### src/rtl/ultrasonic_echo_responder.sv
// rtl/ultrasonic_echo_responder.sv - HC-SR04 style trig/echo responder (optional macro: ECHO_JITTER_EN)
module ultrasonic_echo_responder #(
  parameter int unsigned MIN_TRIG_CYC = 500,
  parameter int unsigned BURST_CYC    = 10000,
  parameter int unsigned CYC_PER_CM   = 2942,
  parameter int unsigned TIMEOUT_CYC  = 1900000,
  parameter int unsigned HOLDOFF_CYC  = 3000000
) (
  input  logic       clk,
  input  logic       rst,
  input  logic       trig,
  input  logic [7:0] distance_cm,
  output logic       echo,
  output logic       busy,
  output logic       trig_err
);

  typedef enum logic [2:0] {
    S_IDLE,
    S_TRIG_HI,
    S_BURST,
    S_ECHO,
    S_HOLDOFF
  } state_t;

  localparam logic [23:0] LP_MIN_TRIG   = 24'(MIN_TRIG_CYC);
  localparam logic [23:0] LP_BURST_LAST = 24'(BURST_CYC - 1);
  localparam logic [23:0] LP_TIMEOUT    = 24'(TIMEOUT_CYC);
  localparam logic [23:0] LP_HOLD_LAST  = 24'(HOLDOFF_CYC - 1);
  localparam logic [11:0] LP_CPC        = 12'(CYC_PER_CM);
  localparam logic [23:0] LP_CNT_MAX    = 24'hFF_FFFF;

  state_t      r_state;
  logic [23:0] r_counter;
  logic [23:0] r_echo_len;
  logic        r_trig_q;

  logic        w_rise;
  logic [19:0] w_prod;
  logic [23:0] w_base_len;
  logic [23:0] w_echo_len_next;

  // trig was sampled low last cycle and is high now
  assign w_rise     = trig & ~r_trig_q;
  // 8x12 product fits in 20 bits; distance 0 means no object, so report timeout width
  assign w_prod     = 20'(distance_cm) * 20'(LP_CPC);
  assign w_base_len = (distance_cm == 8'd0) ? LP_TIMEOUT : {4'b0000, w_prod};

`ifdef ECHO_JITTER_EN
  logic [15:0] r_lfsr;
  logic        w_lfsr_fb;

  // Fibonacci taps 16,14,13,11
  assign w_lfsr_fb       = r_lfsr[15] ^ r_lfsr[13] ^ r_lfsr[12] ^ r_lfsr[10];
  // a few cycles of jitter stay well below one cm of readback
  assign w_echo_len_next = w_base_len + {18'b0, r_lfsr[5:0]};

  // LFSR steps once for every accepted trig
  always_ff @(posedge clk or posedge rst) begin
    if (rst) begin
      r_lfsr <= 16'hACE1;
    end else if (r_state == S_IDLE && w_rise) begin
      r_lfsr <= {r_lfsr[14:0], w_lfsr_fb};
    end
  end
`else
  assign w_echo_len_next = w_base_len;
`endif

  // main sequencer: trig qualification, burst delay, echo width, holdoff
  always_ff @(posedge clk or posedge rst) begin
    if (rst) begin
      r_state    <= S_IDLE;
      r_counter  <= 24'd0;
      r_echo_len <= 24'd0;
      r_trig_q   <= 1'b1;
      echo       <= 1'b0;
      busy       <= 1'b0;
      trig_err   <= 1'b0;
    end else begin
      r_trig_q <= trig;
      trig_err <= 1'b0;
      case (r_state)
        S_IDLE: begin
          if (w_rise) begin
            r_state   <= S_TRIG_HI;
            r_counter <= 24'd1;
            busy      <= 1'b1;
          end
        end
        S_TRIG_HI: begin
          if (trig) begin
            if (r_counter != LP_CNT_MAX) begin
              r_counter <= r_counter + 24'd1;
            end
          end else if (r_counter >= LP_MIN_TRIG) begin
            r_state    <= S_BURST;
            r_counter  <= 24'd0;
            r_echo_len <= w_echo_len_next;
          end else begin
            r_state   <= S_IDLE;
            r_counter <= 24'd0;
            busy      <= 1'b0;
            trig_err  <= 1'b1;
          end
        end
        S_BURST: begin
          if (r_counter == LP_BURST_LAST) begin
            r_state   <= S_ECHO;
            r_counter <= 24'd0;
            echo      <= 1'b1;
          end else begin
            r_counter <= r_counter + 24'd1;
          end
        end
        S_ECHO: begin
          if (r_counter == r_echo_len - 24'd1) begin
            r_state   <= S_HOLDOFF;
            r_counter <= 24'd0;
            echo      <= 1'b0;
          end else begin
            r_counter <= r_counter + 24'd1;
          end
        end
        S_HOLDOFF: begin
          if (r_counter == LP_HOLD_LAST) begin
            r_state   <= S_IDLE;
            r_counter <= 24'd0;
            busy      <= 1'b0;
          end else begin
            r_counter <= r_counter + 24'd1;
          end
        end
        default: begin
          r_state   <= S_IDLE;
          r_counter <= 24'd0;
          echo      <= 1'b0;
          busy      <= 1'b0;
        end
      endcase
    end
  end

endmodule

### config.mk
export PLATFORM = ihp-sg13g2
export DESIGN_NAME = ultrasonic_echo_responder
export DESIGN_NICKNAME = d
export VERILOG_FILES = /design/src/rtl/ultrasonic_echo_responder.sv
export SDC_FILE = /design/constraint.sdc
export NUM_CORES = 1
export LEC_CHECK = 0
export ABC_AREA = 0
export BUFFER_PORTS_ARGS = -buffer_cell sg13g2_buf_2
export CAP_MARGIN = 10
export CORE_MARGIN = 20
export CORE_UTILIZATION = 66
export DETAILED_ROUTE_END_ITERATION = 10
export HOLD_SLACK_MARGIN = 0.15
export PLACE_DENSITY = 0.8
export SLEW_MARGIN = 10
export SYNTH_ARGS = -nofsm -noshare
export SYNTH_HDL_FRONTEND = slang
export SYNTH_SLANG_ARGS = --single-unit
### constraint.sdc
create_clock -name clk -period 3.15 [get_ports clk]
set_clock_uncertainty 0.15 [all_clocks]
set_input_delay 0.1575 -clock clk [delete_from_list [all_inputs] [get_ports clk]]
set_output_delay 0.1575 -clock clk [all_outputs]
set_load 0.01 [all_outputs]
# After elaboration in Yosys (flattened, before gate mapping)
# Index checks and enable logic that the tools add are counted.
# W data, S select, Z words.
[classes] n_addsub=2 mul=1 magnitude_cmp=1 eq_ne=15 muxes=26 bitwise=5 n_reduce_logical=9
[ops] operator="$mux W24" n=6
[ops] operator="$pmux W24 S5" n=1
[ops] operator="$add A24 B1 Y24 const B" n=1
[ops] operator="$eq A24 B14 Y1 const B" n=1
[ops] operator="$eq A24 B22 Y1 const B" n=1
[ops] operator="$eq A24 B24 Y1" n=1
[ops] operator="$ge A24 B9 Y1 const B" n=1
[ops] operator="$ne A24 B24 Y1 const B" n=1
[ops] operator="$sub A24 B1 Y24 const B" n=1
[ops] operator="$mux W21" n=1
[ops] operator="$mul A8 B11 Y19 const B" n=1
[ops] operator="$mux W3" n=5
[ops] operator="$pmux W3 S5" n=1
[ops] operator="$ne A2 B2 Y1 const B" n=6
[ops] operator="$reduce_and A5 Y1" n=2
[ops] operator="$mux W1" n=9
[ops] operator="$logic_not A8 Y1" n=1
[ops] operator="$eq A3 B2 Y1 const B" n=2
[ops] operator="$reduce_and A3 Y1" n=2
[ops] operator="$not A1 Y1" n=4
[ops] operator="$pmux W1 S4" n=1
[ops] operator="$eq A3 B1 Y1 const B" n=1
[ops] operator="$eq A3 B3 Y1 const B" n=1
[ops] operator="$logic_not A3 Y1" n=1
[ops] operator="7 further kinds" n=7
[totals] ff_bits=55 input_bits=11 output_inout_bits=3 elab_cells=66

# Longest topological paths before layout
# Gate-level depths: netlist of run 1.
[logic_depth] depth_word=4 depth_mapped=16 mapped_depth_nobuf=11

# Worst setup path after synthesis of run 1
# OpenSTA, ideal clock, no wires.
[synth_path] path_kind="register to register" startpoint="reg r_echo_len[1]" endpoint="reg r_counter[14]" t_arrival_ns=2.212 required_ns=2.871 path_slack_ns=0.659 path_stages_with_launch=14 n_path_buf=2 synth_period_minus_slack_ns=2.491 path_cell_list="dfrbpq_1 buf_8 nor4_2 nand4_1 or4_1 buf_4 nor4_1 mux2_1 a21oi_1 a21oi_1 nor4_2 o21ai_1 nor4_2 nor2_1"
[synth_between] elab_chain_cells=4
[synth_rtl] element="start, declared" line_no="35" text="logic [23:0] r_echo_len;"
[synth_rtl] element="start signal, assigned" line_no="99" text="r_echo_len <= w_echo_len_next;"
[synth_rtl] element="$sub A24 B1 Y24" line_no="117" text="if (r_counter == r_echo_len - 24'd1) begin"
[synth_rtl] element="$eq A24 B24 Y1" line_no="117"
[synth_rtl] element="$mux W24" line_no="117"
[synth_rtl] element="$pmux W24 S5" line_no="83" text="case (r_state)"
[synth_rtl] element="end signal, assigned" line_no="94" text="r_counter <= r_counter + 24'd1;"
[synth_rtl] element="end signal, assigned" line_no="113" text="r_counter <= r_counter + 24'd1;"
[synth_rtl] element="end signal, assigned" line_no="122" text="r_counter <= r_counter + 24'd1;"
[synth_rtl] element="end, declared" line_no="34" text="logic [23:0] r_counter;"
# Every way passes these cells.
# A chain may end at the register's enable or synchronous reset.

# Worst setup path after layout of run 1
[layout_path] startpoint="reg r_echo_len[2]" endpoint="reg r_counter[19]"
# The elaborated chain is that of the path after synthesis.

==> out/results.ini, run 1 <==
[critical_path]
standard_cell_with_the_maximum_stage_delay_on_the_critical_path = sg13g2_nor4_2
timing.critical_path.from = r_echo_len[2]
worst-endpoint-arrival_ps = 2850
critPathRequiredTime_ps = 3100
crit_buf_inv = 0
worstSetupEndpointType = flip-flop
path_max_fanout = 7
critPathKind = reg2reg
cp_slowest_stage_delay_ps = 360
cp_top_family = simple AND/OR/NAND/NOR gates
crit_chain = nor4_2, nand4_1, or4_1, nor4_1, mux2_1, a21oi_1, a21oi_1, nor4_2, o21ai_1, nor4_2, nor2_1
crit_path_start_kind = flip-flop
path_common_cell = sg13g2_nor4_2
worstReg2RegStart = r_echo_len[2]

[clock_network]
cts_num_sinks = 51
cts-htree-levels = 3
cts_tree = built
numCtsBuffers = 9
clock_latency_ps = 240
ctsRootBufferMaster = sg13g2_buf_4
cts_max_path_buffers = 2
clkTransAtPathRegs_ps = 50

[logic_synthesis]
syn_area_mm2 = 0.01162
synth-main-ff-cell = sg13g2_dfrbpq_1
synthDistinctLibCells = 33
top_cell_type_s_share_of_synthesized_area_pct = 21.51
synthesis.instances = 975
syn_area_per_cell_um2 = 11.92
synthMostInstantiatedCell = sg13g2_nor2_1
synth.cells.most_frequent = 116 x sg13g2_nor2_1, 79 x sg13g2_nand2_1, 76 x sg13g2_buf_1
synthesis.nets = 986
synth_warnings = 1
synth_sequential_area_ratio_pct = 21.51
synth-seq-cells = 51
post-synth-top-area-cell = sg13g2_dfrbpq_1
post_synth_main_area_contributors = sg13g2_dfrbpq_1 22%, sg13g2_xnor2_1 7.7%, sg13g2_nor2_1 7.2%

[floorplan]
num_rows = 34
boundaryPins = 14
dieHeight_um = 172.7
tapcell.inserted = 0
initial_utilization_pct = 68.23
die-width_um = 172.7
die_area_mm2 = 0.02982
coreArea_mm2 = 0.01703

[route]
vias_per_cell = 7.458
firstDrtPassIters = 5
wl_metal3_um = 9751
top_sig_layer = Metal5
wl_metal2_um = 13010
drcViolationCount = 0
detail_route.wl_per_cell_um = 26.15
detailroute.wirelength.metal4_um = 3125
route.vias.total = 7406
initialDrtViolationCount = 736
drt-total-wl_um = 25970
ant_nets = 0

[sta]
setup_viol = 0
final.setup.tns_ps = 0
hold_violations = 0
tightestPinTransition_ps = 526.2
fmax_mhz = 344.8
hold-worst-slack_ps = 175.8
max_fanout_violation_count = 0
relSlewSlack_pct = 79.02
post-route-worst-setup-slack_ps = 249.5
layout_min_cycle_time_ps = 2900
rsz0062_at_grt = false
finalCritPeriodShare_pct = 92.08
timing_max_transition_violations_final = 0

[final_layout]
layout.nets = 1001
antenna_cells_inserted = 0
drive_above_1_share_pct = 3.122
layout_area_growth_over_synthesis_pct = 1.296
finish.cell_count_without_fillers = 993
post_route_cell_area_mm2 = 0.01177
fillCellCount = 895

[global_route]
grt_max_degree = 9
grtUsageTotal_pct = 11.91
wire_length_of_the_first_global_routing_pass_um = 41810
antenna_found_initial = 0
grt_overflow_total = 0
number_of_global_route_vias_before_repair = 6624

[pwr]
cell_internal_pwr_w = 0.001276
share_comb_of_total_power_pct = 37.7
clock_power_share_pct = 13.1
pwr_density_cell_mw_per_mm2 = 159.8
p_switching_w = 0.0006048
share_seq_of_total_power_pct = 49.2
static-leakage-power_nw = 375.4
p_sw_share_pct = 32.16
worst_ir_drop_vdd_mv = 2.254

[placed_design]
hpwlAfterDp_um = 21300
placement.setup.worst_slack_ps = 282.2
port-buffer-count = 13
placed_cells = 977
placer_s_final_routability_congestion_estimate = 0.5920
placed_cell_area_mm2 = 0.01158

[min_path]
holdCritStartpoint = r_echo_len[13]
worst_hold_path_type = reg2reg

[outcome]
run_status = completed

[run]
cap_violations = 0

-- layout make-up --
class	count	area, µm²	share of cell area, %
timing repair buffer	104	802.0	6.815
multi-input combinational	787	8109	68.90
inverter	37	201.4	1.711
sequential	51	2498	21.23
clock inverter	5	27.22	0.2313
clock buffer	9	130.6	1.110
-- logic make-up after synthesis --
| family | Yosys count | synth area share, % |
|---|---|---|
| simple gates | 464 | 35.78 |
| compound gates | 215 | 19.58 |
| buf+inv | 137 | 8.700 |
| xor+xnor | 89 | 11.12 |
| flops | 51 | 21.51 |
| mux | 19 | 3.311 |
-- worst paths after layout --
path / depth (start not counted) / to / slack [ps]
max: 11 / r_counter[19] / 250
min: 2 / r_echo_len[13] / 180
max reg2reg: 11 / r_counter[19] / 250
min reg2reg: 2 / r_echo_len[13] / 180
max in group asynchronous: 5 / r_echo_len[11] / 1890
min in group asynchronous: 3 / r_echo_len[9] / 480
-- power groups by stage --
stage | logic, W | registers, W | clock network (W)
after detailed placement | 0.000689 | 0.000937 | 0
after global placement | 0.000666 | 0.000934 | 0
after CTS | 0.000693 | 0.000925 | 0.000253
final | 0.000708 | 0.000926 | 0.000247
after global routing | 0.000768 | 0.000928 | 0.000273
after floorplan | 0.000558 | 0.000919 | 0
-- state kept, by name (all words and copies together), names as in the netlist --
name,flops
r_counter,24
r_echo_len,20
echo,1
r_trig_q,1
busy,1
r_state,3
trig_err,1
-- stage by stage --
step | utilization, % | total power (W)
after floorplan | - | 0.001476
after global placement | 68.00 | 0.001600
after detailed placement | 68.00 | 0.001626
after CTS | 69.12 | 0.001870
after global routing | 69.12 | 0.001969
final | 69.12 | 0.001881
-- layer usage --
metal / up-vias / global-route usage [%]
Metal2: 3368 / 33.63
Metal1: 3467 / -
Metal5: - / 0
Metal4: 14 / 1.051
Metal3: 557 / 15.25
-- worst min-delay path, delay by kind of cell, from the launching register on --
kind | cells | cell delay (ps)
DFF | 1 | 200
AOI/OAI and AO/OA | 1 | 50
buffers and inverters | 1 | 40
-- placed cells by master (no fill, tap or decap), drive strengths merged, types with 38 or more instances in the layout --
| cell type | instances |
|---|---|
| nor2 | 116 |
| buf | 111 |
| nand2 | 80 |
| o21ai | 75 |
| xnor2 | 62 |
| a21oi | 53 |
| dfrbpq | 51 |
| nand3 | 43 |
| inv | 42 |
| nor3 | 38 |
-- repair_timing --
action | 4_1_cts | 5_1_grt
setup buffers | 0 | 0
hold buffers | 2 | 0
hold endpoints to repair | 5 | 0
gates resized for setup | 0 | 0
Note: power is estimated with default switching activity, not from simulation.
==> run 2, diff against run 1 <==
--- a/config.mk
+++ b/config.mk
@@ -13,6 +13,7 @@
 export DETAILED_ROUTE_END_ITERATION = 10
 export HOLD_SLACK_MARGIN = 0.15
 export PLACE_DENSITY = 0.8
+export RECOVER_POWER = 50
 export SLEW_MARGIN = 10
 export SYNTH_ARGS = -nofsm -noshare
 export SYNTH_HDL_FRONTEND = slang
==> out/results.ini, run 2 (synthesized netlist as in run 1, its figures left out) <==
[route]
firstDrtPassIters = 5
ant_nets = 0
detailroute.wirelength.metal4_um = 3306
detail_route.wl_per_cell_um = 26.08
initialDrtViolationCount = 793
wl_metal3_um = 9696
vias_per_cell = 7.404
route.vias.total = 7352
wl_metal2_um = 12840
drt-total-wl_um = 25900
drcViolationCount = 0

[final_layout]
antenna_cells_inserted = 0
regs_by_ff_count = r_counter (24), r_echo_len (20), r_state (3)
drive_above_1_share_pct = 2.719
layout.cells.most_common_list = 116 x sg13g2_nor2_1, 90 x sg13g2_buf_1, 79 x sg13g2_nand2_1
final_common_cell = sg13g2_nor2_1
layout_area_growth_over_synthesis_pct = 1.233
max_flop_register = r_counter
largest_register_ffs = 24
layout.nets = 1001

[sta]
tightestPinTransition_ps = 528.8
max_fanout_violation_count = 0
hold-worst-slack_ps = 173.8
timing_max_transition_violations_final = 0
final.setup.tns_ps = 0
fmax_mhz = 345.9
layout_min_cycle_time_ps = 2891
hold_violations = 0
rsz0062_at_grt = false
relSlewSlack_pct = 78.91
finalCritPeriodShare_pct = 91.77
setup_viol = 0

[floorplan]
num_rows = 34
initial_utilization_pct = 68.23
tapcell.inserted = 0
coreArea_mm2 = 0.01703
boundaryPins = 14
die-width_um = 172.7
dieHeight_um = 172.7
die_area_mm2 = 0.02982

[critical_path]
critPathRequiredTime_ps = 3100
crit_path_start_kind = flip-flop
critPathKind = reg2reg
worstSetupEndpointType = flip-flop
path_max_fanout = 7
timing.reg2reg.setup_slack_ps = 260
worst-endpoint-arrival_ps = 2840

[pwr]
pwr_density_cell_mw_per_mm2 = 159.7
worst_ir_drop_vdd_mv = 2.250
static-leakage-power_nw = 375.1

[global_route]
number_of_global_route_vias_before_repair = 6624
grt_overflow_total = 0
antenna_found_initial = 0
wire_length_of_the_first_global_routing_pass_um = 41810
grt_max_degree = 9
grtUsageTotal_pct = 11.91

[clock_network]
clock_latency_ps = 230
cts_num_sinks = 51
cts-htree-levels = 3
cts_tree = built
ctsRootBufferMaster = sg13g2_buf_4
clkTransAtPathRegs_ps = 50
numCtsBuffers = 9
cts_max_path_buffers = 2

[min_path]
worst_hold_path_type = reg2reg

[run]
cap_violations = 0

[placed_design]
placer_s_final_routability_congestion_estimate = 0.5920
hpwlAfterDp_um = 21300
port-buffer-count = 13

[outcome]
run_status = completed

==> run 2: cell types whose count changed in the layout (fill, tap and decap cells not counted) <==
cell	change
sg13g2_buf_2	-4
sg13g2_buf_1	+4
==> run 2: repair_timing <==
item	in CTS	in global routing
setup buffers	0	0
hold buffers	2	0
endpoints found under the hold margin	5	0
resized for setup	0	0
==> run 2: critical path: stages (launching register included) <==
cell             delay [ps]
sg13g2_dfrbpq_1         250
sg13g2_nor4_2           250
sg13g2_nand4_1          270
sg13g2_or4_1            280
sg13g2_nor4_1           290
sg13g2_mux2_1           220
sg13g2_a21oi_1           70
sg13g2_a21oi_1           60
sg13g2_nor4_2           260
sg13g2_o21ai_1          200
sg13g2_nor4_2           350
sg13g2_nor2_1           110
==> run 2: layout make-up <==
class                      instances  area (µm²)
clock buffer                       9       130.6
multi-input combinational        787        8109
inverter                          37       201.4
fill                             899        5265
sequential                        51        2498
timing repair buffer             104       794.7
clock inverter                     5       27.22
==> run 2: where the power goes <==
group          internal [W]  switching (W)  total [W]
clock network      0.000110       0.000138   0.000248
registers          0.000899      0.0000259   0.000925
logic              0.000264       0.000441   0.000706
total               0.00127       0.000605    0.00188
==> run 2: metal layers <==
metal	up-vias	GRT usage (%)	share of wire (%)
Metal5	-	0	0.22
Metal4	12	1.051	13
Metal3	548	15.25	37
Metal2	3331	33.63	50
Metal1	3461	-	-
==> run 2: stage by stage <==
stage | total power (W) | util (%) | std cells | worst slack, ps | area (µm²)
global placement | 0.001600 | 68.00 | 977 | 434.6 | 11580
CTS | 0.001870 | 69.12 | 993 | 268.6 | 11770
detailed placement | 0.001626 | 68.00 | 977 | 282.2 | 11580
floorplan | 0.001476 | - | 975 | 659.1 | 11620
finish | 0.001879 | 69.08 | 993 | 259.1 | 11760
global route | 0.001967 | 69.08 | 993 | 34.87 | 11760
==> run 2: worst paths after layout <==
check | end | from | cells past startpoint
max in group asynchronous | r_echo_len[11] | rst | 5
setup reg to reg | r_counter[19] | r_echo_len[2] | 11
setup / recovery | r_counter[19] | r_echo_len[2] | 11
hold reg to reg | echo | echo | 2
min in group asynchronous | r_echo_len[9] | rst | 3
hold / removal | echo | echo | 2
==> run 3, diff against run 2 <==
--- a/config.mk
+++ b/config.mk
@@ -8,7 +8,6 @@
 export ABC_AREA = 0
 export BUFFER_PORTS_ARGS = -buffer_cell sg13g2_buf_2
 export CAP_MARGIN = 10
-export CORE_MARGIN = 20
 export CORE_UTILIZATION = 66
 export DETAILED_ROUTE_END_ITERATION = 10
 export HOLD_SLACK_MARGIN = 0.15
==> out/results.ini, run 3 (synthesized netlist as in run 1, its figures left out) <==
[route]
initialDrtViolationCount = 895
route.vias.total = 7454
detail_route.wl_per_cell_um = 25.84
drt-total-wl_um = 25840
drcViolationCount = 0
ant_nets = 0
vias_per_cell = 7.454
firstDrtPassIters = 5

[clock_network]
ctsRootBufferMaster = sg13g2_buf_4
cts_num_sinks = 51
clkTransAtPathRegs_ps = 50
cts_resized = 0
cts_max_path_buffers = 2
cts_tree = built
clock_latency_ps = 240
cts-htree-levels = 3
numCtsBuffers = 9

[min_path]
worst_hold_path_type = reg2reg
worstHoldPathCells = 2

[final_layout]
post_route_cell_area_mm2 = 0.01183
antenna_cells_inserted = 0
layout.cells.most_common_list = 116 x sg13g2_nor2_1, 94 x sg13g2_buf_1, 79 x sg13g2_nand2_1
fillCellCount = 899
layout.nets = 1008
max_flop_register = r_counter
final_common_cell = sg13g2_nor2_1
drive_above_1_share_pct = 3.000
finish.cell_count_without_fillers = 1000
layout_area_growth_over_synthesis_pct = 1.843
regs_by_ff_count = r_counter (24), r_echo_len (20), r_state (3)
largest_register_ffs = 24

[placed_design]
placed_cells = 981
port-buffer-count = 13
placement.setup.worst_slack_ps = 245.9
placed_cell_area_mm2 = 0.01161
hpwlAfterDp_um = 20970
placer_s_final_routability_congestion_estimate = 0.5274

[floorplan]
die-width_um = 167.7
coreArea_mm2 = 0.01696
boundaryPins = 14
initial_utilization_pct = 68.48
dieHeight_um = 167.7
tapcell.inserted = 0
die_area_mm2 = 0.02811
num_rows = 34

[pwr]
static-leakage-power_nw = 363.2
pwr_density_cell_mw_per_mm2 = 161.6
worst_ir_drop_vdd_mv = 6.099

[sta]
hold-worst-slack_ps = 176.6
timing_max_transition_violations_final = 0
setup_viol = 0
post-route-worst-setup-slack_ps = 316.3
final.setup.tns_ps = 0
relSlewSlack_pct = 81.78
finalCritPeriodShare_pct = 89.96
hold_violations = 0
rsz0062_at_grt = false
fmax_mhz = 352.9
layout_min_cycle_time_ps = 2834
max_fanout_violation_count = 0
tightestPinTransition_ps = 456.8

[outcome]
run_status = completed

[critical_path]
critPathKind = reg2reg
worstSetupEndpointType = flip-flop
worst-endpoint-arrival_ps = 2810
worst_r2r_path_depth = 12
crit_path_start_kind = flip-flop
critPathRequiredTime_ps = 3120
path_max_fanout = 7

[global_route]
number_of_global_route_vias_before_repair = 6765
grtUsageTotal_pct = 12.34
wire_length_of_the_first_global_routing_pass_um = 41800
grt_max_degree = 9
antenna_found_initial = 0
grt_overflow_total = 0

[run]
cap_violations = 0

## run 3: changes by cell type in the layout (fill, tap and decap cells not counted), sizes merged
cell,previous run,this run
buf,111,118
## run 3: what timing repair did
item,in CTS,in global routing
setup buffers,0,3
endpoints found under the setup margin,0,9
endpoints found under the hold margin,7,0
hold buffers,2,0
## run 3: critical path, stage by stage (launching register included)
cell and delay [ps]:
sg13g2_dfrbpq_1 240, sg13g2_nor4_2 260, sg13g2_nand4_1 300, sg13g2_or4_1 280
sg13g2_nor4_1 280, sg13g2_mux2_1 220, sg13g2_a21oi_1 70, sg13g2_a21oi_1 50
sg13g2_nor4_2 260, sg13g2_o21ai_1 210, sg13g2_nor4_2 210, sg13g2_buf_8 140
sg13g2_nor2_1 40
## run 3: cell type report
class | count | area, µm² | area share [%]
Clock buffer | 9 | 130.6 | 1.104
Clock inverter | 5 | 27.22 | 0.2300
Inverter | 37 | 201.4 | 1.702
Multi-Input combinational cell | 787 | 8109 | 68.53
Sequential cell | 51 | 2498 | 21.12
Timing Repair Buffer | 111 | 865.5 | 7.315
## run 3: path summary, 6_finish.rpt
| kind | from | to | slack, ps |
|---|---|---|---|
| worst max-delay path | r_echo_len[2] | r_counter[7] | 320 |
| worst min-delay path | r_echo_len[11] | r_echo_len[11] | 180 |
| worst max register to register | r_echo_len[2] | r_counter[7] | 320 |
| worst min register to register | r_echo_len[11] | r_echo_len[11] | 180 |
| max in group asynchronous | rst | r_counter[8] | 1630 |
| min in group asynchronous | rst | r_counter[18] | 440 |
## run 3: where the power goes
| part | switching [W] | internal [W] |
|---|---|---|
| Sequential | 0.0000262 | 0.000899 |
| Clock | 0.000142 | 0.000110 |
| Combinational | 0.000453 | 0.000282 |
## run 3: routing by layer
metal | global-route usage [%] | wire length, µm
Metal2 | 34.13 | 12550
Metal3 | 15.63 | 9751
Metal5 | 0 | 8
Metal4 | 2.106 | 3531
## run 3: through the flow
step / power [W] / util [%]
floorplan: 0.001476 / -
finish: 0.001912 / 69.74
detailed placement: 0.001630 / 68.42
global placement: 0.001606 / 68.42
CTS: 0.001880 / 69.54
global route: 0.002010 / 69.74
